<file path="config.mk">
export PLATFORM = asap7
export DESIGN_NAME = abs_neg_serial
export DESIGN_NICKNAME = d
export VERILOG_FILES = /design/src/rtl/abs_neg_serial.sv
export SDC_FILE = /design/constraint.sdc
export NUM_CORES = 1
export LEC_CHECK = 0
export BUFFER_PORTS_ARGS = -buffer_cell BUFx2_ASAP7_75t_R
export CAP_MARGIN = 20
export CORE_ASPECT_RATIO = 2
export CORE_MARGIN = 1.5
export CORE_UTILIZATION = 30
export CORNER = TC
export DETAILED_ROUTE_END_ITERATION = 12
export PLACE_DENSITY = 0.63
export SLEW_MARGIN = 0
export SYNTH_ARGS = -nofsm -noshare
export SYNTH_HDL_FRONTEND = slang
export SYNTH_SLANG_ARGS = --single-unit
export TNS_END_PERCENT = 10
</file>
<file path="constraint.sdc">
# times in ps, capacitances in fF
create_clock -name clk -period 230 [get_ports clk]
set_input_delay 46 -clock clk [delete_from_list [all_inputs] [get_ports clk]]
set_output_delay 46 -clock clk [all_outputs]
set_load 0.5 [all_outputs]
</file>
<file path="src/rtl/abs_neg_serial.sv">
// abs_neg_serial: chunk-serial two's-complement pass / abs / negate / -|a| unit.
// The operand is consumed CHUNK bits per clock, LSB chunk first, with the
// ripple carry held in a flop between chunks. Valid/ready on both sides.
// Optional feature: define ABS_NEG_SAT_EN to saturate overflowing results to
// the maximum positive value; otherwise they wrap to the most negative value.
module abs_neg_serial #(
    parameter int WIDTH = 8,
    parameter int CHUNK = 4
) (
    input  logic             clk,
    input  logic             rst_n,
    input  logic             in_valid,
    output logic             in_ready,
    input  logic [WIDTH-1:0] in_data,
    input  logic [1:0]       in_mode,
    output logic             out_valid,
    input  logic             out_ready,
    output logic [WIDTH-1:0] out_data,
    output logic             out_ovf,
    output logic             out_sign,
    output logic             busy
);

    localparam int NCHUNK = WIDTH / CHUNK;
    localparam int CNT_W  = (NCHUNK > 1) ? $clog2(NCHUNK) : 1;

    localparam logic [CNT_W-1:0] LAST_CNT = CNT_W'(NCHUNK - 1);
    localparam logic [WIDTH-1:0] MOST_NEG = {1'b1, {(WIDTH-1){1'b0}}};
`ifdef ABS_NEG_SAT_EN
    localparam logic [WIDTH-1:0] MAX_POS  = {1'b0, {(WIDTH-1){1'b1}}};
`endif

    typedef enum logic [1:0] {
        ST_IDLE,
        ST_CALC,
        ST_DONE
    } state_t;

    typedef enum logic [1:0] {
        MODE_PASS = 2'b00,
        MODE_ABS  = 2'b01,
        MODE_NEG  = 2'b10,
        MODE_NMAG = 2'b11
    } mode_t;

    state_t           state_q, state_d;
    logic [WIDTH-1:0] op_q,    op_d;     // operand, shifted right one chunk per CALC cycle
    logic [WIDTH-1:0] res_q,   res_d;    // result, filled from the top one chunk per CALC cycle
    logic [CNT_W-1:0] cnt_q,   cnt_d;
    logic             inv_q,   inv_d;
    logic             carry_q, carry_d;
    logic             ovf_q,   ovf_d;
    logic             sign_q,  sign_d;

    logic             in_sign;
    logic             in_inv;
    logic             in_ovf;
    logic [CHUNK-1:0] chunk_in;
    logic [CHUNK:0]   chunk_sum;

    // Acceptance-time decode: invert decision and overflow flag from mode and sign.
    always_comb begin
        in_sign = in_data[WIDTH-1];
        in_inv  = 1'b0;
        in_ovf  = 1'b0;
        case (mode_t'(in_mode))
            MODE_PASS: in_inv = 1'b0;
            MODE_ABS: begin
                in_inv = in_sign;
                in_ovf = (in_data == MOST_NEG);
            end
            MODE_NEG: begin
                in_inv = 1'b1;
                in_ovf = (in_data == MOST_NEG);
            end
            MODE_NMAG: in_inv = ~in_sign;
            default:   in_inv = 1'b0;
        endcase
    end

    // Next-state and datapath: one chunk of (inv ? ~op : op) + carry per CALC cycle.
    always_comb begin
        // NOTE: every variable gets a default before the case so no path leaves
        // it unassigned, which would otherwise infer a latch.
        state_d   = state_q;
        op_d      = op_q;
        res_d     = res_q;
        cnt_d     = cnt_q;
        inv_d     = inv_q;
        carry_d   = carry_q;
        ovf_d     = ovf_q;
        sign_d    = sign_q;
        chunk_in  = op_q[CHUNK-1:0] ^ {CHUNK{inv_q}};
        chunk_sum = (CHUNK+1)'(chunk_in) + (CHUNK+1)'(carry_q);

        case (state_q)
            ST_IDLE: begin
                if (in_valid) begin
                    op_d    = in_data;
                    inv_d   = in_inv;
                    carry_d = in_inv;
                    ovf_d   = in_ovf;
                    sign_d  = in_sign;
                    cnt_d   = '0;
                    state_d = ST_CALC;
                end
            end
            ST_CALC: begin
                res_d   = (res_q >> CHUNK) | (WIDTH'(chunk_sum[CHUNK-1:0]) << (WIDTH - CHUNK));
                op_d    = op_q >> CHUNK;
                carry_d = chunk_sum[CHUNK];
                cnt_d   = cnt_q + CNT_W'(1);
                if (cnt_q == LAST_CNT) begin
                    // Final carry-out is meaningless (zero negation wraps); it is dropped.
                    state_d = ST_DONE;
`ifdef ABS_NEG_SAT_EN
                    if (ovf_q) begin
                        res_d = MAX_POS;
                    end
`endif
                end
            end
            ST_DONE: begin
                if (out_ready) begin
                    state_d = ST_IDLE;
                end
            end
            default: state_d = ST_IDLE;
        endcase
    end

    // State and datapath registers; reset discards any operation in flight.
    always_ff @(posedge clk or negedge rst_n) begin
        // NOTE: sequential state uses non-blocking assignments so every flop
        // samples the pre-edge values regardless of statement order.
        if (!rst_n) begin
            state_q <= ST_IDLE;
            op_q    <= '0;
            res_q   <= '0;
            cnt_q   <= '0;
            inv_q   <= 1'b0;
            carry_q <= 1'b0;
            ovf_q   <= 1'b0;
            sign_q  <= 1'b0;
        end else begin
            state_q <= state_d;
            op_q    <= op_d;
            res_q   <= res_d;
            cnt_q   <= cnt_d;
            inv_q   <= inv_d;
            carry_q <= carry_d;
            ovf_q   <= ovf_d;
            sign_q  <= sign_d;
        end
    end

    assign in_ready  = (state_q == ST_IDLE);
    assign out_valid = (state_q == ST_DONE);
    assign busy      = (state_q != ST_IDLE);
    assign out_data  = res_q;
    assign out_ovf   = ovf_q;
    assign out_sign  = sign_q;

endmodule

</file>
==> qor.yml, run 1 <==
yosys:
  syn_inst: 120
  synth_cell_types: 24
  syn_area_um2: 17.5
  ys_ff_latch: 23
  avgSynthCellArea_um2: 0.146
  ys_warn_count: 1
  synth_seq_area_share_pct: 49.7
setup_path:
  crit_start: "state_q[1]"
  arrival_ps: 199
  cp_slowest_stage_delay_ps: 77
  path_cells: "BUFx3, INVx3, AND2x4, BUFx6f"
  crit_type: "register to output port"
  critical_path.top_delay_family: "flip-flops"
  critPathBufInv: 3
  ff2ff_setup_slack_ps: 8
  endpoint_kind: "output port"
  cp_slowest_cell: "DFFASRHQNx1"
  r2r_start: "op_q[0]"
  worst_setup_path_start_kind: "register"
  reg2reg_to: "carry_q"
  cp_max_fo: 3
  crit_required_ps: 184
  worstRegToRegCells: 5
power_and_ir_drop:
  power_frac_comb_pct: 59.2
  p_int_w: 0.000453
  pwr-share-seq_pct: 33.2
  swShare_pct: 35.8
  vdd_drop_max_mv: 10.6
  leakagePower_nw: 15.5
  clkPwrFrac_pct: 7.7
  powerDensity_mw_per_mm2: 28900
  switchingPower_w: 0.000253
min_path:
  min_path_type: "input port to asynchronous set/reset pin"
clock_network:
  cts_buffer_depth: 2
  path_clk_slew_ps: 44
  htreeDepth: 1
  cts_tree: "done"
  cts_buffers: 3
  cts_root_buf: "BUFx2"
  insertion_delay_ps: 51
  cts.sinks: 23
timing:
  fin_crit_sh_pct: 106
  setup-violations-final: 3
  setup_ws_ps: -14.5
  min_period_ps: 245
  rsz0062_at_grt: "true"
  hold_viol: 0
  setup-tns-final_ps: -32.3
  drv_slew: 0
  max-slew-margin-rel_pct: 67.6
  clock_skew_ps: 5.70
  fmax_ghz: 4.09
  worstMarginPinSlew_ps: 104
global_routing:
  grt_max_degree: 24
  track_usage_pct: 3.89
  overflow: 0
  first_global_vias: 1250
  m2_usage_pct: 6.75
  grt_most_used_layer: "M3"
  grt_pass1_wl_um: 579
  use_m4_pct: 2.06
  use_m3_pct: 8.72
detailed_routing:
  drt_first_pass_iters: 3
  vias: 1271
  drt-total-wl_um: 347
  vias_per_cell: 4.83
  drc: 0
  wire_per_inst_um: 1.32
  drt.antenna.violating_nets: 0
  drtIter0Drc: 27
cells_and_area:
  drive_gt1_share_pct: 41.6
  area_delta_synth_final_pct: 39.5
  layout_common_cells: "BUFx2 (26), DFFASRHQNx1 (23), TIEHIx1 (23), INVx1 (18), BUFx3 (18)"
  regArea_um2: 8.72
  final_design_area_no_fill_um2: 24.5
  diodes: 0
  nFillCells: 287
  nets: 200
  multiInputGateArea_um2: 7.55
  final_common_cell: "BUFx2"
job:
  cap_viol_max_count: 0
floorplanning:
  start_util_pct: 31.2
  row_count: 39
  ios: 27
  dieHeight_um: 13.8
  die_x_um: 8.41
  core-area_um2: 56.3
  die-area_um2: 116
placement:
  hpwl_um: 286
  placed_cell_area_um2: 23.3
  gp_congestion: 0.560
  portBuffers: 26
run_status:
  status: "finished, violations left"
  violations: "negative setup slack"
==> power groups by stage <==
stage	logic, W	registers, W	clock network (W)
final	0.000418	0.000234	0.0000543
after CTS	0.000421	0.000234	0.0000559
after global routing	0.000442	0.000239	0.0000588
after global placement	0.000384	0.000241	0
after floorplan	0.000290	0.000238	0
after detailed placement	0.000386	0.000242	0
==> kinds of logic (layout without fill, tap and decap cells) <==
logic type / Yosys count / after routing / synth area share [%]
buf+inv: 26 / 69 / 7.98
simple gates: 28 / 28 / 14.5
other cells: 1 / 23 / 0.249
compound gates: 35 / 35 / 21.1
flops: 23 / 23 / 49.7
xor+xnor: 7 / 7 / 6.48
==> sequential cells by signal, summed over array words and instances (netlist names) <==
name and flops:
out_sign 1, cnt_q 1, out_data 8, out_ovf 1
state_q 2, inv_q 1, carry_q 1, op_q 8
==> cells in the mapped netlist <==
| cell | n | area (um^2) |
|---|---|---|
| XNOR2x2 | 4 | 0.642 |
| BUFx6f | 1 | 0.146 |
| AND3x1 | 3 | 0.262 |
| OA21x2 | 10 | 1.02 |
| AO221x1 | 1 | 0.146 |
| TIEHIx1 | 1 | 0.0437 |
| AND4x1 | 2 | 0.204 |
| AO32x1 | 3 | 0.350 |
| INVx1 | 21 | 0.919 |
| BUFx2 | 1 | 0.0729 |
| OR3x1 | 6 | 0.525 |
| XNOR2x1 | 1 | 0.175 |
| OR5x1 | 2 | 0.233 |
| BUFx3 | 2 | 0.175 |
| NAND2x1 | 9 | 0.787 |
| XOR2x2 | 2 | 0.321 |
| AND2x2 | 4 | 0.350 |
| AOI21x1 | 3 | 0.350 |
| AO21x1 | 9 | 0.787 |
| OAI21x1 | 5 | 0.583 |
| OA211x2 | 4 | 0.467 |
| INVx4 | 1 | 0.0875 |
| NOR2x1 | 2 | 0.175 |
| DFFASRHQNx1 | 23 | 8.72 |
==> layer usage <==
metal,share of wire [%],vias to the layer above,wire [um]
M7,0,-,0
M6,0,0,0
M5,1.7,0,6
M4,10,9,35
M3,55,49,191
M2,33,709,114
M1,-,504,-
==> worst register-to-register path, delay by kind of cell (launching register included) <==
| family | cells | stage delay [ps] |
|---|---|---|
| simple gates | 2 | 65 |
| flops | 1 | 74 |
| compound gates | 2 | 47 |
| buf+inv | 1 | 18 |
==> timing repair <==
action,4_1_cts,5_1_grt
hold buffers,0,0
gates resized for setup,9,2
endpoints found under the setup margin,3,4
cloned,0,0
pin swaps,0,3
setup buffers,6,0
==> final cells by class <==
class / count / area share (%)
clock buffers: 3 / 0.894
clock inverters: 1 / 0.358
inverters: 22 / 4.35
multi-input cells: 70 / 30.9
flip-flops and latches: 23 / 35.6
well taps: 78 / 9.30
tie cells: 23 / 4.11
repair buffers: 43 / 14.5
==> per-stage QoR <==
stage               utilization, %  hold slack [ps]  power (W)  std cells  setup slack [ps]
floorplan                        -             24.8   0.000528        142              5.08
global placement              41.4             57.2   0.000625        253             -6.67
detailed placement            41.4             57.0   0.000628        253             -9.95
CTS                           43.4             2.60   0.000711        263             -13.4
global route                  43.5             2.86   0.000740        263             -19.8
finish                        43.5             1.73   0.000706        263             -14.5
==> worst max path at each step <==
stage,end,slack (ps),cells past startpoint
finish,out_valid,-15,4
global route,out_valid,-20,4
global placement,out_ovf,-7,6
CTS,out_valid,-13,4
floorplan,op_q[3],5,7
detailed placement,out_ovf,-10,6
No activity file was read; power rests on OpenSTA's default activity.
==> inputs of run 2 (changes only) <==
Settings changed: CORE_MARGIN 1.5 to 1.2, CTS_BUF_LIST set to BUFx4_ASAP7_75t_R BUFx8_ASAP7_75t_R BUFx16f_ASAP7_75t_R, SLEW_MARGIN 0 to unset.
==> run 2 against run 1 <==
- the run still ends with negative setup slack unresolved
- final area grew 0.54%
- core utilization rose by 0.23 points
- critical path depth unchanged
- critical endpoint is now in_ready
- combinational power barely moved
- non-clock buffer count is 1 higher
- worst setup slack lost 4.1 ps
- via count down 2.3%
- sequential cell count is the same
- die area decreased by 11%
- fmax decreased by 1.7%
- routed wire length fell by 2.3%
- hold slack better by 0.49 ps
==> qor.yml, run 2 (same netlist as run 1, synthesis figures left out) <==
placement:
  hpwl_um: 282  # -1.3%
  gp_congestion: 0.491  # -12%
  pre_cts_slack_ps: -10.2  # -0.236 ps
  portBuffers: 26  # unchanged
  placed_cells_incl_taps: 254  # +0.40%
detailed_routing:
  drtIter0Drc: 25  # -7.4%
  vias: 1242  # -2.3%
  wl_m3_um: 193  # +1.0%
  drt_first_pass_iters: 3  # unchanged
  wl_m2_um: 109  # -4.4%
  drc: 0  # unchanged
  wire_per_inst_um: 1.28  # -2.7%
  wl_m4_um: 29  # -17%
  maxUsedRoutingLayer: "M5"
  vias_per_cell: 4.70  # -2.7%
  drt.antenna.violating_nets: 0  # unchanged
  drt-total-wl_um: 339  # -2.3%
cells_and_area:
  drive_gt1_share_pct: 41.4  # -0.22 points
  diodes: 0  # unchanged
  final_cells: 264  # +0.38%
  layout_common_cells: "DFFASRHQNx1 (23), TIEHIx1 (23), BUFx2 (23), INVx1 (19), BUFx3 (19)"
  nets: 201  # +0.50%
  fin_util_pct: 43.7  # +0.23 points
  nFillCells: 314  # +9.4%
  area_delta_synth_final_pct: 40.2
floorplanning:
  die-area_um2: 103  # -11%
  row_count: 39  # unchanged
  dieHeight_um: 13.2  # -4.3%
  start_util_pct: 31.2  # unchanged
  die_x_um: 7.81  # -7.1%
  ios: 27  # unchanged
  core-area_um2: 56.3  # unchanged
setup_path:
  endpoint_kind: "output port"
  crit_type: "register to output port"
  worst_setup_path_start_kind: "register"
  arrival_ps: 203  # +4 ps
  cp_max_fo: 4  # +1
  crit_required_ps: 184  # about the same
min_path:
  min_path_type: "input port to asynchronous set/reset pin"
timing:
  hold_viol: 0  # unchanged
  drv_slew: 0  # unchanged
  clock_skew_ps: 3.81  # -1.88 ps
  worstMarginPinSlew_ps: 104  # -0.0764 ps
  rsz0062_at_grt: "true"
  fin_crit_sh_pct: 108  # +1.8 points
  fmax_ghz: 4.02  # -1.7%
  setup-violations-final: 3  # unchanged
  setup-tns-final_ps: -47.5  # -15.2 ps
  min_period_ps: 249  # +4.15 ps
  setup_ws_ps: -18.7  # -4.15 ps
  max-slew-margin-rel_pct: 67.6  # about the same
clock_network:
  htreeDepth: 1  # unchanged
  cts_buffers: 3  # unchanged
  cts_tree: "done"
  cts.sinks: 23  # unchanged
  cts_buffer_depth: 2  # unchanged
  path_clk_slew_ps: 27  # -17 ps
  insertion_delay_ps: 54  # +3 ps
  cts_root_buf: "BUFx4"
power_and_ir_drop:
  vdd_drop_max_mv: 9.74  # -8.2%
  p_total_w: 0.000715  # +1.3%
  leakagePower_nw: 15.8  # +1.7%
  powerDensity_mw_per_mm2: 29100  # +0.78%
global_routing:
  first_global_vias: 1289  # +3.1%
  grt_max_degree: 24  # unchanged
  grt_pass1_wl_um: 567  # -2.1%
  overflow: 0  # unchanged
  track_usage_pct: 4.25  # +0.36 points
job:
  cap_viol_max_count: 0  # unchanged
run_status:
  status: "finished, violations left"
  violations: "negative setup slack"
-- run 2: changes by cell type in the layout (fill, tap and decap cells not counted), sizes merged --
cell	previous run	this run
BUF	46	47
-- run 2: critical path, stage by stage, from the launching register on --
cell	delay, ps
DFFASRHQNx1	77
BUFx3	31
NAND2x2	14
INVx2	9
BUFx3	17
-- run 2: final cells by class --
type / count / area, um^2 / share of cell area, %
Tap cell: 78 / 2.27 / 9.25
Clock inverter: 1 / 0.0583 / 0.237
Inverter: 22 / 1.05 / 4.27
Tie cell: 23 / 1.01 / 4.09
Multi-Input combinational cell: 70 / 7.55 / 30.7
Clock buffer: 3 / 0.306 / 1.24
Timing Repair Buffer: 44 / 3.63 / 14.8
Sequential cell: 23 / 8.72 / 35.4
-- run 2: final timing paths --
path / cells after the start / endpoint / slack, ps / start
max: 4 / in_ready / -19 / state_q[1]
max in group asynchronous: 1 / out_data[5] / 202 / rst_n
min reg2reg: 1 / op_q[7] / 56 / op_q[7]
max reg2reg: 3 / carry_q / 10 / state_q[1]
min: 1 / out_sign / 2 / rst_n
min in group clk: 2 / op_q[4] / 13 / in_data[4]
-- run 2: metrics by stage --
stage / cell area (um^2) / hold WS (ps)
2_1_floorplan: 18.5 / 24.8
3_3_place_gp: 23.4 / 57.3
3_5_place_dp: 23.4 / 57.9
4_1_cts: 24.5 / 4.50
5_1_grt: 24.6 / 3.79
6_report: 24.6 / 2.22
-- run 2: layer usage --
layer | up-vias | GRT usage [%]
M7 | - | 0
M6 | 0 | 0
M5 | 0 | 1.24
M4 | 8 | 1.81
M3 | 38 | 10.2
M2 | 690 | 7.05
M1 | 506 | -
-- run 2: repair_timing --
action,CTS,global route
pin swaps,0,1
hold buffers,0,0
gates cloned,0,0
setup buffers,5,1
gates resized for setup,9,1
hold endpoints to repair,0,0
endpoints found under the setup margin,3,3
-- run 2: power by group --
group / switching (W) / internal [W]
Sequential: 0.0000349 / 0.000201
Clock: 0.0000365 / 0.0000249
Combinational: 0.000179 / 0.000238
==> inputs of run 3 (changes only) <==
Settings changed: CORE_ASPECT_RATIO 2 to 1.2.
==> run 3 against run 2 <==
- the run still ends with negative setup slack unresolved
- register-to-register slack worse by 3 ps
- total power down 2.3%
- core utilization down 1.4 points
- clock power about the same
- combinational power down 4%
==> qor.yml, run 3 (same netlist as run 1, synthesis figures left out) <==
global_routing:
  track_usage_pct: 4.23  # -0.022 points
  overflow: 0  # unchanged
  grt_max_degree: 24  # unchanged
  grt_pass1_wl_um: 539  # -4.9%
  first_global_vias: 1211  # -6.1%
timing:
  setup-violations-final: 3  # unchanged
  min_period_ps: 245  # -3.66 ps
  fin_crit_sh_pct: 107  # -1.6 points
  max-slew-margin-rel_pct: 69.0  # +1.4 points
  rsz0062_at_grt: "true"
  worstMarginPinSlew_ps: 99.2  # -4.48 ps
  drv_slew: 0  # unchanged
  whs_ps: 3.25  # +1.03 ps
  fmax_ghz: 4.08  # +1.5%
  hold_viol: 0  # unchanged
  setup_ws_ps: -15.0  # +3.66 ps
  clock_skew_ps: 2.43  # -1.39 ps
placement:
  portBuffers: 26  # unchanged
  pre_cts_slack_ps: -9.47  # +0.717 ps
  gp_congestion: 0.497  # +1.1%
  hpwl_um: 265  # -6.0%
run_status:
  status: "finished, violations left"
  violations: "negative setup slack"
job:
  cap_viol_max_count: 0  # unchanged
floorplanning:
  start_util_pct: 31.3  # +0.17 points
  dieHeight_um: 10.8  # -18%
  core-area_um2: 56.0  # -0.54%
  row_count: 30  # -23%
  die_x_um: 9.38  # +20%
  die-area_um2: 101  # -2.0%
  ios: 27  # unchanged
detailed_routing:
  drtIter0Drc: 13  # -48%
  vias_per_cell: 5.07  # +7.9%
  wl_m4_um: 32  # +10%
  wl_m2_um: 124  # +14%
  drc: 0  # unchanged
  drt-total-wl_um: 321  # -5.3%
  wire_per_inst_um: 1.32  # +2.9%
  wl_m3_um: 154  # -20%
  vias: 1233  # -0.72%
  drt.antenna.violating_nets: 0  # unchanged
  drt_first_pass_iters: 2  # -1
power_and_ir_drop:
  switchingPower_w: 0.000243  # -3.0%
  p_int_w: 0.000456  # -1.9%
  pwr-share-seq_pct: 33.7  # +0.7 points
  powerDensity_mw_per_mm2: 29500  # +1.6%
  power_frac_comb_pct: 57.6  # -0.8 points
  vdd_drop_max_mv: 5.20  # -47%
  swShare_pct: 34.8  # -0.25 points
  clkPwrFrac_pct: 8.8  # +0.2 points
  leakagePower_nw: 15.0  # -5.1%
setup_path:
  critical_path.top_delay_family: "flip-flops"
  crit_required_ps: 184  # about the same
  endpoint_kind: "output port"
  cp_slowest_cell: "DFFASRHQNx1"
  critPathBufInv: 3  # unchanged
  arrival_ps: 199  # -4 ps
  cp_slowest_stage_delay_ps: 77  # about the same
  path_cells: "BUFx6f, NAND2x2, INVx2, BUFx3"
  worst_setup_path_start_kind: "register"
  crit_type: "register to output port"
  cp_max_fo: 4  # unchanged
cells_and_area:
  final_common_cell: "BUFx2"
  nets: 198  # -1.5%
  drive_gt1_share_pct: 40.4  # -0.96 points
  diodes: 0  # unchanged
  fin_util_pct: 42.3  # -1.4 points
  nFillCells: 317  # +0.96%
  regArea_um2: 8.72  # unchanged
  area_delta_synth_final_pct: 34.9
  multiInputGateArea_um2: 7.49  # -0.77%
  layout_common_cells: "BUFx2 (24), DFFASRHQNx1 (23), TIEHIx1 (23), INVx1 (19), BUFx3 (16)"
clock_network:
  cts_buffers: 3  # unchanged
  htreeDepth: 1  # unchanged
  path_clk_slew_ps: 25  # -2 ps
  cts_tree: "done"
  insertion_delay_ps: 53  # about the same
  cts_buffer_depth: 2  # unchanged
  cts.sinks: 23  # unchanged
  cts_root_buf: "BUFx4"
min_path:
  min_path_type: "input port to asynchronous set/reset pin"
[run 3: changes by cell type in the layout (fill, tap and decap cells not counted)]
cell,delta
AND2x2,+1
AND2x4,-1
BUFx2,+1
INVx3,-1
INVx2,+1
BUFx6f,-1
BUFx3,-3
[run 3: stage by stage]
step	cell area, um^2	setup TNS, ps	power, W	std cells
after floorplan	18.5	0	0.000528	142
after global placement	22.7	-6.83	0.000618	234
after detailed placement	22.7	-9.47	0.000622	234
after CTS	23.4	-48.0	0.000697	241
after global routing	23.7	-49.4	0.000736	243
final	23.7	-28.2	0.000699	243
[run 3: power by group through the flow]
stage / Clock, W / Sequential [W] / Combinational, W
3_3_place_gp: 0 / 0.000241 / 0.000377
6_report: 0.0000612 / 0.000236 / 0.000402
5_1_grt: 0.0000656 / 0.000240 / 0.000430
4_1_cts: 0.0000619 / 0.000237 / 0.000398
3_5_place_dp: 0 / 0.000242 / 0.000379
2_1_floorplan: 0 / 0.000238 / 0.000290
[run 3: worst reg2reg max path, stage delays in order (launching register included)]
cell	delay (ps)
DFFASRHQNx1	74
INVx1	19
AND4x1	40
OA21x2	27
AND3x1	25
AO221x1	22
[run 3: final cells by class]
type / count / share of cell area [%]
flip-flops and latches: 23 / 36.8
multi-input cells: 70 / 31.7
inverters: 22 / 4.37
tie cells: 23 / 4.25
repair buffers: 41 / 13.9
clock buffers: 3 / 1.29
clock inverters: 1 / 0.246
well taps: 60 / 7.39
[run 3: worst paths after layout]
kind                       startpoint     endpoint  slack, ps  cells past startpoint
hold / removal                  rst_n  out_data[3]          3                      1
max in group asynchronous       rst_n      op_q[2]        203                      1
setup / recovery           state_q[1]     in_ready        -15                      4
min in group clk            out_ready   state_q[1]         11                      3
hold reg to reg               op_q[7]      op_q[7]         56                      1
setup reg to reg                inv_q      carry_q          7                      5
[run 3: per-layer routing]
metal | track usage (%) | part of all wire, % | vias up
M7 | 0 | 0 | -
M6 | 0 | 0 | 0
M5 | 1.93 | 2.8 | 0
M4 | 1.73 | 10 | 9
M3 | 8.30 | 48 | 55
M2 | 8.71 | 39 | 669
M1 | - | - | 500
[run 3: what timing repair did]
action                                  in CTS  in global routing
gates resized for setup                      5                  1
endpoints found under the setup margin       3                  4
pin swaps                                    2                  1
hold buffers                                 0                  0
setup buffers                                3                  2
